--- src/rtl/mem_arbiter.sv ---
// Two-master memory arbiter: instruction- and data-cache controllers share a
// single memory port. Ownership is granted per burst (held while req stays
// high), alternates on simultaneous requests, and is followed by a short drain
// window so that read data already in flight still reaches the previous owner.
module mem_arbiter #(
    parameter int AW    = 16,
    parameter int DW    = 16,
    parameter int DRAIN = 2
) (
    input  logic          clk,
    input  logic          rst,
    input  logic          i_req,
    input  logic          i_rd,
    input  logic          i_wr,
    input  logic [AW-1:0] i_addr,
    input  logic [DW-1:0] i_wdata,
    input  logic          d_req,
    input  logic          d_rd,
    input  logic          d_wr,
    input  logic [AW-1:0] d_addr,
    input  logic [DW-1:0] d_wdata,
    input  logic          mem_stall,
    input  logic [DW-1:0] mem_rdata,
    output logic          mem_rd,
    output logic          mem_wr,
    output logic [AW-1:0] mem_addr,
    output logic [DW-1:0] mem_wdata,
    output logic          i_gnt,
    output logic          d_gnt,
    output logic          i_stall,
    output logic          d_stall,
    output logic [DW-1:0] i_rdata,
    output logic [DW-1:0] d_rdata
);

    typedef enum logic [1:0] {
        IDLE     = 2'd0,
        OWN_I    = 2'd1,
        OWN_D    = 2'd2,
        DRAIN_ST = 2'd3
    } state_t;

    localparam logic       SIDE_I     = 1'b0;
    localparam logic       SIDE_D     = 1'b1;
    localparam logic [2:0] DRAIN_LOAD = 3'(DRAIN - 1);

    state_t     state_reg, state_next;
    logic [2:0] drain_cnt_reg, drain_cnt_next;
    logic       last_served_reg, last_served_next;
    logic       owner_reg, owner_next;

    // State, drain counter, fairness bit and read-data owner registers
    always_ff @(posedge clk or negedge rst) begin
        if (!rst) begin
            state_reg       <= IDLE;
            drain_cnt_reg   <= 3'd0;
            last_served_reg <= SIDE_I;
            owner_reg       <= SIDE_I;
        end else begin
            state_reg       <= state_next;
            drain_cnt_reg   <= drain_cnt_next;
            last_served_reg <= last_served_next;
            owner_reg       <= owner_next;
        end
    end

    // Next-state logic: arbitration in IDLE, burst hold in OWN_x, drain countdown
    always_comb begin
        state_next       = state_reg;
        drain_cnt_next   = drain_cnt_reg;
        last_served_next = last_served_reg;
        owner_next       = owner_reg;
        unique case (state_reg)
            IDLE: begin
                // A stalled memory freezes arbitration entirely
                if (!mem_stall) begin
                    if (i_req && d_req) begin
                        if (last_served_reg == SIDE_I) begin
                            state_next       = OWN_D;
                            last_served_next = SIDE_D;
                            owner_next       = SIDE_D;
                        end else begin
                            state_next       = OWN_I;
                            last_served_next = SIDE_I;
                            owner_next       = SIDE_I;
                        end
                    end else if (i_req) begin
                        state_next       = OWN_I;
                        last_served_next = SIDE_I;
                        owner_next       = SIDE_I;
                    end else if (d_req) begin
                        state_next       = OWN_D;
                        last_served_next = SIDE_D;
                        owner_next       = SIDE_D;
                    end
                end
            end
            OWN_I: begin
                if (!i_req) begin
                    state_next     = DRAIN_ST;
                    drain_cnt_next = DRAIN_LOAD;
                end
            end
            OWN_D: begin
                if (!d_req) begin
                    state_next     = DRAIN_ST;
                    drain_cnt_next = DRAIN_LOAD;
                end
            end
            DRAIN_ST: begin
                if (drain_cnt_reg == 3'd0) begin
                    state_next = IDLE;
                end else begin
                    drain_cnt_next = drain_cnt_reg - 3'd1;
                end
            end
            default: state_next = IDLE;
        endcase
    end

    // Memory-side mux: forward the owner's beat; strobes need the owner's req
    always_comb begin
        mem_rd    = 1'b0;
        mem_wr    = 1'b0;
        mem_addr  = '0;
        mem_wdata = '0;
        if (state_reg == OWN_I) begin
            mem_wr    = i_req & i_wr;
            mem_rd    = i_req & i_rd & ~i_wr;
            mem_addr  = i_addr;
            mem_wdata = i_wdata;
        end else if (state_reg == OWN_D) begin
            mem_wr    = d_req & d_wr;
            mem_rd    = d_req & d_rd & ~d_wr;
            mem_addr  = d_addr;
            mem_wdata = d_wdata;
        end
    end

    assign i_gnt = (state_reg == OWN_I);
    assign d_gnt = (state_reg == OWN_D);

    assign i_stall = (i_req & ~i_gnt) | (i_gnt & mem_stall);
    assign d_stall = (d_req & ~d_gnt) | (d_gnt & mem_stall);

    // Read data goes only to the recorded owner; blanked while reset is held
    assign i_rdata = (rst && owner_reg == SIDE_I) ? mem_rdata : '0;
    assign d_rdata = (rst && owner_reg == SIDE_D) ? mem_rdata : '0;

endmodule

--- config.mk ---
export PLATFORM = asap7
export DESIGN_NAME = mem_arbiter
export DESIGN_NICKNAME = d
export VERILOG_FILES = /design/src/rtl/mem_arbiter.sv
export SDC_FILE = /design/constraint.sdc
export NUM_CORES = 1
export LEC_CHECK = 0
export CORE_ASPECT_RATIO = 0.7
export CORE_MARGIN = 1.5
export CORE_UTILIZATION = 65
export CORNER = WC
export DETAILED_ROUTE_END_ITERATION = 7
export DONT_BUFFER_PORTS = 1
export PLACE_DENSITY = 0.84
export SYNTH_ARGS = -nofsm -noshare
export SYNTH_HDL_FRONTEND = slang
export SYNTH_SLANG_ARGS = --single-unit
--- constraint.sdc ---
# times in ps, capacitances in fF
create_clock -name clk -period 660 [get_ports clk]
set_input_delay 66 -clock clk [delete_from_list [all_inputs] [get_ports clk]]
set_output_delay 66 -clock clk [all_outputs]
set_load 10 [all_outputs]
# [Yosys cells after proc, flatten, opt, wreduce, memory -nomap -nowiden]
# Index checks and enable logic that the tools add are counted.
[word_totals] input_bits=89 out_inout_bits=70 elab_cells=68 reg_bits=6
[classes] n_eq_ne=9 bitwise=18 n_reduce_logical=10 n_mux=27 addsub=1
[ops] cell="$mux W16" n=6
[ops] cell="$mux W2" n=8
[ops] cell="$and A1 B1 Y1" n=10
[ops] cell="$ne A2 B2 Y1 const B" n=5
[ops] cell="$mux W3" n=3
[ops] cell="$pmux W3 S3" n=1
[ops] cell="$mux W1" n=8
[ops] cell="$pmux W2 S4" n=1
[ops] cell="$not A1 Y1" n=6
[ops] cell="$reduce_bool A3 Y1" n=2
[ops] cell="$reduce_and A5 Y1" n=1
[ops] cell="$eq A2 B2 Y1 const B" n=2
[ops] cell="$ne A4 B4 Y1 const B" n=1
[ops] cell="$reduce_and A4 Y1" n=1
[ops] cell="$logic_and A1 B1 Y1" n=3
[ops] cell="$logic_not A3 Y1" n=1
[ops] cell="$reduce_and A3 Y1" n=1
[ops] cell="$sub A3 B1 Y3 const B" n=1
[ops] cell="$eq A2 B1 Y1 const B" n=1
[ops] cell="$logic_not A2 Y1" n=1
[ops] cell="$or A1 B1 Y1" n=2

# [Depth between registers and ports, before layout]
# Gate-level depths: netlist of the first run.
[logic_depth] depth_word=5 mapped_depth=5 ltp_nobuf=4

# [Worst setup path before layout of the first run]
# Ideal clock, no wire load.
[synth_timing] path_kind="register to output" from="register state_reg[0]" to="output mem_addr[0]" path_stages_with_launch=6 required_time_ps=594.0 t_arrival_ps=303.8 n_path_buf=2 slack_ps=290.2 cell_sequence="DFFASRHQNx1 > BUFx12f > INVx5 > AND2x6 > BUFx6f > AO22x2"
[synth_between] word_cells_on_any_way=4 cone_classes="2 x eq/ne; 2 x mux"
[synth_rtl] element="start, declared" line_no="47" rtl="state_t state_reg, state_next;"
[synth_rtl] element="start signal, assigned" line_no="60" rtl="state_reg <= state_next;"
[synth_rtl] element="$eq A2 B1 Y1"
[synth_rtl] element="named net i_gnt" line_no="28" rtl="output logic i_gnt,"
[synth_rtl] element="$mux W16" line_no="127" rtl="if (state_reg == OWN_I) begin"
[synth_rtl] element="end, declared" line_no="26" rtl="output logic [AW-1:0] mem_addr,"
# The timed path passes the listed nets, and every way through them passes these cells.

# [Final worst setup path of the first run]
[layout_timing] from="register state_reg[1]" to="output mem_wdata[15]"
[layout_between] elab_chain_cells=3 word_cells_on_any_way=4 cone_classes="2 x eq/ne; 2 x mux"
[layout_lines] element="$eq A2 B2 Y1"
[layout_lines] element="named net d_gnt" line_no="29" rtl="output logic d_gnt,"
[layout_lines] element="$mux W16" line_no="132" rtl="end else if (state_reg == OWN_D) begin"
[layout_lines] element="$mux W16" line_no="127"
[layout_lines] element="end, declared" line_no="27" rtl="output logic [DW-1:0] mem_wdata,"
# The timed path passes the listed nets, and every way through them passes these cells.

==> impl.org, run 1 <==
** Floorplan
- Width of the die :: between 8 and 9 um
- Starting density of the core :: 0.712
- Row generation in the floorplan step produced 14 rows.
- Area of the core region :: 22.0 um2
- Measured along the y axis, the die boundary spans 7.11 um.
- The die covers between 60 and 70 um2.
- For this design the top-level I/O count stands at 159.

** Synthesis
- Of the total synthesized cell area, the portion taken by AND, OR, NAND and NOR gates is 0.304.
- Yosys Warn Count :: 1
- Synth Register Bits :: 6
- The largest total area in the synthesized netlist belongs to AO22x2.
- Of the synthesized area, sequential elements account for 0.145.
- In this run the mean area of a mapped cell was 0.119 um2.
- Share of synthesized registers carrying an async set or reset :: 1.00
- Counting every instance in the synthesized netlist gives roughly 130.
- Predominant post-synthesis flop cell :: DFFASRHQNx1
- After synthesis the cells add up to 15.7 um2.
- In the post-synthesis netlist, the cell with the most instances is AND3x1.
- Of the total synthesized cell area, the portion taken by XOR and XNOR cells is 0.
- Synth top area cells :: AO22x2 (27%), AND3x1 (19%), DFFASRHQNx1 (14%), OA21x2 (5.2%), AO21x1 (3.3%)
- Top cell type's share of synthesized area :: 0.269
- In this run, distinct cell masters in the synthesized netlist total 28.
- The post-synthesis compound-gate area fraction was 0.418.
- Of the total synthesized cell area, the portion taken by full adders, half adders and majority gates is 0.
- By count the netlist is led by AND3x1 (35), AO22x2 (29), OA21x2 (8).
- By area, the combinational part of the netlist is dominated by compound AO/OA/AOI/OAI gates.

** Routing
- Wires add up to around 580 um.
- Dividing the detail-routed via count by the number of cells gives 9.46.
- Iteration count of the initial detailed-routing pass :: 3
- Detailed-route via count :: 1467
- Summed over all nets, wire length on M3 after detailed routing comes to ~200 um.
- The first routing iteration left 37 violations.
- Routed length on M4 :: 150 um
- Final antenna-violating net count :: 0
- Routed wirelength normalized by instance count :: between 3 and 4 um
- In the final routing, the length of wire on M2 measures 161 um.
- After detailed routing, the number of remaining DRC violations is 0.

** Worst setup path
- The critical path is of the register to output port type.
- Critical-path cell list :: INVx2 > AND2x4 > AO22x1
- In this run the critical register-to-register path is launched from owner_reg.
- Required time worst endpoint :: 594 ps
- Gate family responsible for the most delay along the worst path :: flip-flops
- Biggest cell delay along the critical path :: 142 ps
- The largest individual stage delay along the critical path comes from the cell DFFASRHQNx1.
- The number of buffers and inverters on the critical path is 1.
- In this run the critical register-to-register path is captured at owner_reg.
- Signal arrival time at the worst endpoint :: 441 ps
- Worst-path fanout max :: 35
- R2R setup slack :: between 300 and 400 ps
- STA classifies the critical path endpoint as an output port.
- Counting buffers and inverters, the worst setup path is 3 cells deep.
- Cells on worst reg2reg path :: 2
- The worst setup path is launched from a register.

** Finish
- Area added between synthesis and finish :: -1.58%
- Number of flip-flops in the largest register :: 3
- 0 antenna diodes ended up in the layout.
- In the final design database the tool counted 218 nets.
- Fraction of layout cells with a size suffix above 1 :: 0.402
- Measured on the finished design, the core utilization comes to 0.701.

** Placement
- The HPWL after detailed placement is 517 um.
- PortBufs :: 0
- Placer Congestion :: around 0.60
- Setup WS pre-CTS :: roughly 210 ps

** Power
- Peak VDD IR :: 9.13 mV
- Summed over all cells, the static leakage comes to 160 nW.
- For this design the ratio of total power to cell area is roughly 14000 mW/mm2.

** STA
- Timing would allow up to 1970 MHz.
- Min Clock Period, post-route :: 507 ps
- Total count of hold-check failures in the final report :: 0
- Sum of negative setup slack :: 0 ps
- Worst clock skew :: between 2 and 2.5 ps
- Dividing the final minimum period by the clock period gives 0.769.
- Setup repair after global routing left no endpoint under its margin.
- Headroom to the max-slew limit came out at 0.375.
- Setup slack on the critical path of the routed design comes to ~150 ps.
- The number of max-slew violations in the final report was 0.
- Final-report setup violation count :: 0
- At the pin with the least slew margin, the transition time is 200 ps.

** Clocking
- CTS tree :: built
- Clock-pin transition on the worst setup and hold timing paths :: ~18 ps
- The clock reaches the later pin of the worst-skew pair after 53 ps.
- TritonCTS Buffers :: 3
- CTS max path bufs :: 2
- Cell at the root of the clock tree :: BUFx2
- CTS built an H-tree with a depth of 1.
- The clock drives 6 sinks.

** Min path
- In this run the worst hold path is classified as primary input to asynchronous set/reset pin.

** Global route
- Entering global routing, the biggest net connects 37 pins.
- The number of global-route vias before repair was 1295.
- The first global-routing pass estimated 796 um of wire.
- Overflow left after global routing :: 0
- For this run, the total global-route usage over all layers was measured as 0.101.

** Flow run
- Max-capacitance violation count :: 0

** Outcome
- The run finished with clean final reports.
area by class of cell:
| type | instances | area [um2] |
|---|---|---|
| timing repair buffer | 1 | 0.0729 |
| tie | 6 | 0.262 |
| sequential | 6 | 2.27 |
| inverter | 9 | 0.481 |
| clock buffer | 3 | 0.219 |
| fill | 110 | 6.59 |
| tap | 28 | 0.816 |
| multi-input combinational | 102 | 11.3 |
timing repair:
| action | CTS | global route |
|---|---|---|
| gates resized for setup | 0 | 0 |
| endpoints found under the setup margin | 0 | 0 |
| setup buffers | 0 | 0 |
| hold endpoints to repair | 6 | 0 |
| hold buffers | 1 | 0 |
placed cells by master (no fill, tap or decap):
| cell | count |
|---|---|
| AND3x1 | 35 |
| AO22x2 | 29 |
| OA21x2 | 8 |
| INVx1 | 6 |
| AO21x1 | 6 |
| DFFASRHQNx1 | 6 |
| TIEHIx1 | 6 |
| NOR2x1 | 5 |
| BUFx2 | 4 |
| AO22x1 | 3 |
| INVx2 | 2 |
| AND4x2 | 2 |
| AND4x1 | 2 |
| NAND2x1 | 2 |
| AOI21x1 | 2 |
| INVx5 | 1 |
| AND2x6 | 1 |
| AND2x4 | 1 |
| AO21x2 | 1 |
| OR4x1 | 1 |
| NOR2x2 | 1 |
| AOI22x1 | 1 |
| OR3x1 | 1 |
| OA211x2 | 1 |
cell families after synthesis:
logic type      Yosys count
compound gates           51
simple gates             51
buf+inv                  23
flops                     6
other cells               1
power breakdown:
group	total [mW]	leakage, nW	switching, mW	internal, mW
Combinational	0.187	143	0.149	0.0378
Clock	0.00645	2.83	0.00287	0.00358
Sequential	0.0218	14.0	0.0100	0.0118
Total	0.216	160	0.162	0.0532
layer usage:
layer,GRT usage,vias up,share of wire
M1,-,487,-
M7,0,-,0
M3,0.155,230,0.34
M5,0.0581,0,0.12
M2,0.194,678,0.28
M4,0.102,72,0.26
M6,0,0,0
metrics by stage:
step                      hold WS, ps  area [um2]  instances  power, mW
after global placement           38.5        15.2        151      0.208
final                            10.8        15.5        155      0.216
after CTS                        10.6        15.5        155      0.216
after detailed placement         38.4        15.2        151      0.210
after global routing             8.02        15.5        155      0.220
after floorplan                  37.8        15.9        137      0.216
how the worst max path moves through the flow:
stage                             from             to  slack, ps
after floorplan           state_reg[0]    mem_addr[0]        290
after global placement    state_reg[1]         mem_rd        222
after detailed placement  state_reg[0]    mem_addr[9]        215
after CTS                 state_reg[0]    mem_addr[9]        157
after global routing      state_reg[1]  mem_wdata[15]        138
final                     state_reg[1]  mem_wdata[15]        153
Note: power is estimated with default switching activity, not from simulation.
==> run 2: changes to the inputs <==
--- a/config.mk
+++ b/config.mk
@@ -7,11 +7,11 @@
 export LEC_CHECK = 0
 export CORE_ASPECT_RATIO = 0.7
 export CORE_MARGIN = 1.5
-export CORE_UTILIZATION = 65
+export CORE_UTILIZATION = 63
 export CORNER = WC
 export DETAILED_ROUTE_END_ITERATION = 7
 export DONT_BUFFER_PORTS = 1
-export PLACE_DENSITY = 0.84
+export PLACE_DENSITY = 0.81
 export SYNTH_ARGS = -nofsm -noshare
 export SYNTH_HDL_FRONTEND = slang
 export SYNTH_SLANG_ARGS = --single-unit
==> constraint.sdc (replaced) <==
# times in ps, capacitances in fF
create_clock -name clk -period 470 [get_ports clk]
set_input_delay 47 -clock clk [delete_from_list [all_inputs] [get_ports clk]]
set_output_delay 47 -clock clk [all_outputs]
set_load 10 [all_outputs]
==> impl.org, run 2 (synthesis results as in run 1) <==
** Outcome
- Run status :: finished clean

** STA
- The number of max-slew violations in the final report is 0.
- Worst clock skew :: between 3 and 4 ps
- Crit share post-route :: 0.917
- Peak clock frequency supported by timing :: approximately 2300 MHz
- Setup violations remaining at the end of the flow were counted as 0.
- Sum of negative setup slack :: 0 ps
- Total count of hold-check failures in the final report :: 0
- Setup repair after global routing missed its margin :: false
- Worst slew margin relative to its limit :: 0.491
- Transition at the pin with the smallest max-transition slack :: 163 ps
- Min Clock Period, post-route :: about 430 ps

** Clocking
- TritonCTS Buffers :: 3
- Clock latency on the worst-skew pair, taken at its later pin, is 53 ps.
- Cell at the root of the clock tree :: BUFx2
- H-tree lvl count :: 1
- In this run the deepest clock path goes through 2 buffers.
- In this run, post-CTS repair resized a total of 0 instances.
- Clock-pin transition on the worst setup and hold timing paths :: 20 ps
- The tree built by TritonCTS fans out to 6 sinks.
- CTS tree :: built

** Finish
- Compared with the post-synthesis result, the final layout area differs by 12.3%.
- Final instance count without filler cells :: about 180
- Net count, final :: 243
- Leading cell type in the layout, fill and taps excluded :: AND3x1
- Most used cells in the layout excluding fill and tap cells :: AND3x1 (35), AO22x2 (29), BUFx3 (20)
- Fin area :: 17.6 um2
- The repair_antennas step left the layout with diodes totalling 0.
- Number of flip-flops in the largest register :: 3
- Fraction of layout cells with a size suffix above 1 :: 0.500

** Worst setup path
- Critical Path Sink Type :: output port
- The critical path is of the register to output port type.
- Cells on worst reg2reg path :: 5
- Launching element type of the critical path :: register
- Signal arrival time at the worst endpoint :: 384 ps
- On the critical path, the stage with the largest delay is an instance of DFFASRHQNx1.
- Biggest cell delay along the critical path :: approximately 120 ps
- Traced cell by cell, the critical path runs through INVx5 > AND2x6 > AND4x1 > AO21x2.
- Worst-path fanout max :: 36
- Required time worst endpoint :: 423 ps
- The critical path starts at state_reg[0].
- The startpoint identified for the worst register-to-register timing path is state_reg[0].

** Placement
- Standard cell area after detailed placement :: 17.3 um2
- Buffers placed on the I/O ports in this run total 0.
- At the end of routability-driven placement, the weighted congestion stood at about 0.6.
- Once detailed placement completed, the half-perimeter wirelength came to 521 um.
- Instance count after placement with tap cells included :: 177

** Flow run
- Max-capacitance violation count :: 0

** Routing
- After the first detailed-routing iteration, the DRC count stood at 11.
- Vias per cell :: 8.65
- Iteration count of the initial detailed-routing pass :: 2
- Routed wirelength normalized by instance count :: 3.28 um
- Total DRC errors in the routed layout :: 0
- Final antenna-violating net count :: 0
- Final WL :: 597 um
- For this block, the via count after detailed routing is 1575.

** Floorplan
- The initialized floorplan defines 15 standard-cell rows.
- Top-Level Pins :: 159
- From left edge to right edge, the die measures 8.97 um.
- Area of the core region :: 24.1 um2
- The die covers 64.4 um2.
- For this configuration, the core starts out at a cell density of 0.653.
- Vert. Die Dim :: 7.18 um

** Power
- P_leak :: around 210 nW
- IR analysis of the VDD net gives a maximum drop of 4.24 mV.
- Total design power :: 319 uW
- Ratio of total power to cell area :: 18100 mW/mm2

** Global route
- The first global-routing pass estimated 803 um of wire.
- The number of global-route vias before repair was between 1000 and 1500.
- Entering global routing, the biggest net connects 37 pins.
- Across every metal layer, demand over resource in global routing totals 0.101.
- After global routing the overflow that remains totals 0.

** Min path
- The min-delay analysis places its worst path in the category primary input to asynchronous set/reset pin.
run 2: layer usage:
layer / GRT usage / vias up / routed length [um]
M7: 0 / - / 0
M6: 0 / 0 / 0
M5: 0.0712 / 0 / 81
M4: 0.0904 / 81 / 132
M3: 0.178 / 228 / 230
M2: 0.169 / 729 / 153
M1: - / 537 / -
run 2: worst paths after layout:
path / to / slack [ps]
max in group asynchronous: state_reg[0] / 439
worst min-delay path: drain_cnt_reg[0] / 14
worst min register to register: drain_cnt_reg[2] / 106
min in group clk: drain_cnt_reg[0] / 23
worst max register to register: state_reg[0] / 124
worst max-delay path: mem_rd / 39
run 2: area by class of cell:
cell class	instances	area, um2
clock buffer	3	0.219
tie	6	0.262
fill	125	6.43
multi-input combinational	102	11.3
inverter	9	0.481
tap	30	0.875
sequential	6	2.27
timing repair buffer	26	2.19
run 2: metrics by stage:
stage / hold slack (ps) / setup WS (ps) / util
2_1_floorplan: 18.8 / 119 / -
3_3_place_gp: 19.4 / 103 / 0.718
3_5_place_dp: 19.7 / 98.1 / 0.718
4_1_cts: 12.6 / 37.4 / 0.733
5_1_grt: 12.7 / 26.8 / 0.733
6_report: 13.6 / 39.0 / 0.733
run 2: repair_timing:
item / 4_1_cts / 5_1_grt
setup buffers: 0 / 0
hold endpoints to repair: 6 / 0
hold buffers: 2 / 0
run 2: power by group:
group          internal, mW  switching (mW)
registers            0.0166         0.00569
logic                0.0650           0.222
clock network       0.00503         0.00419
run 2: critical path: cells and delay by family (launching register included):
family | cells | cell delay, ps
simple gates | 2 | 125
flops | 1 | 119
buf+inv | 1 | 26
compound gates | 1 | 57
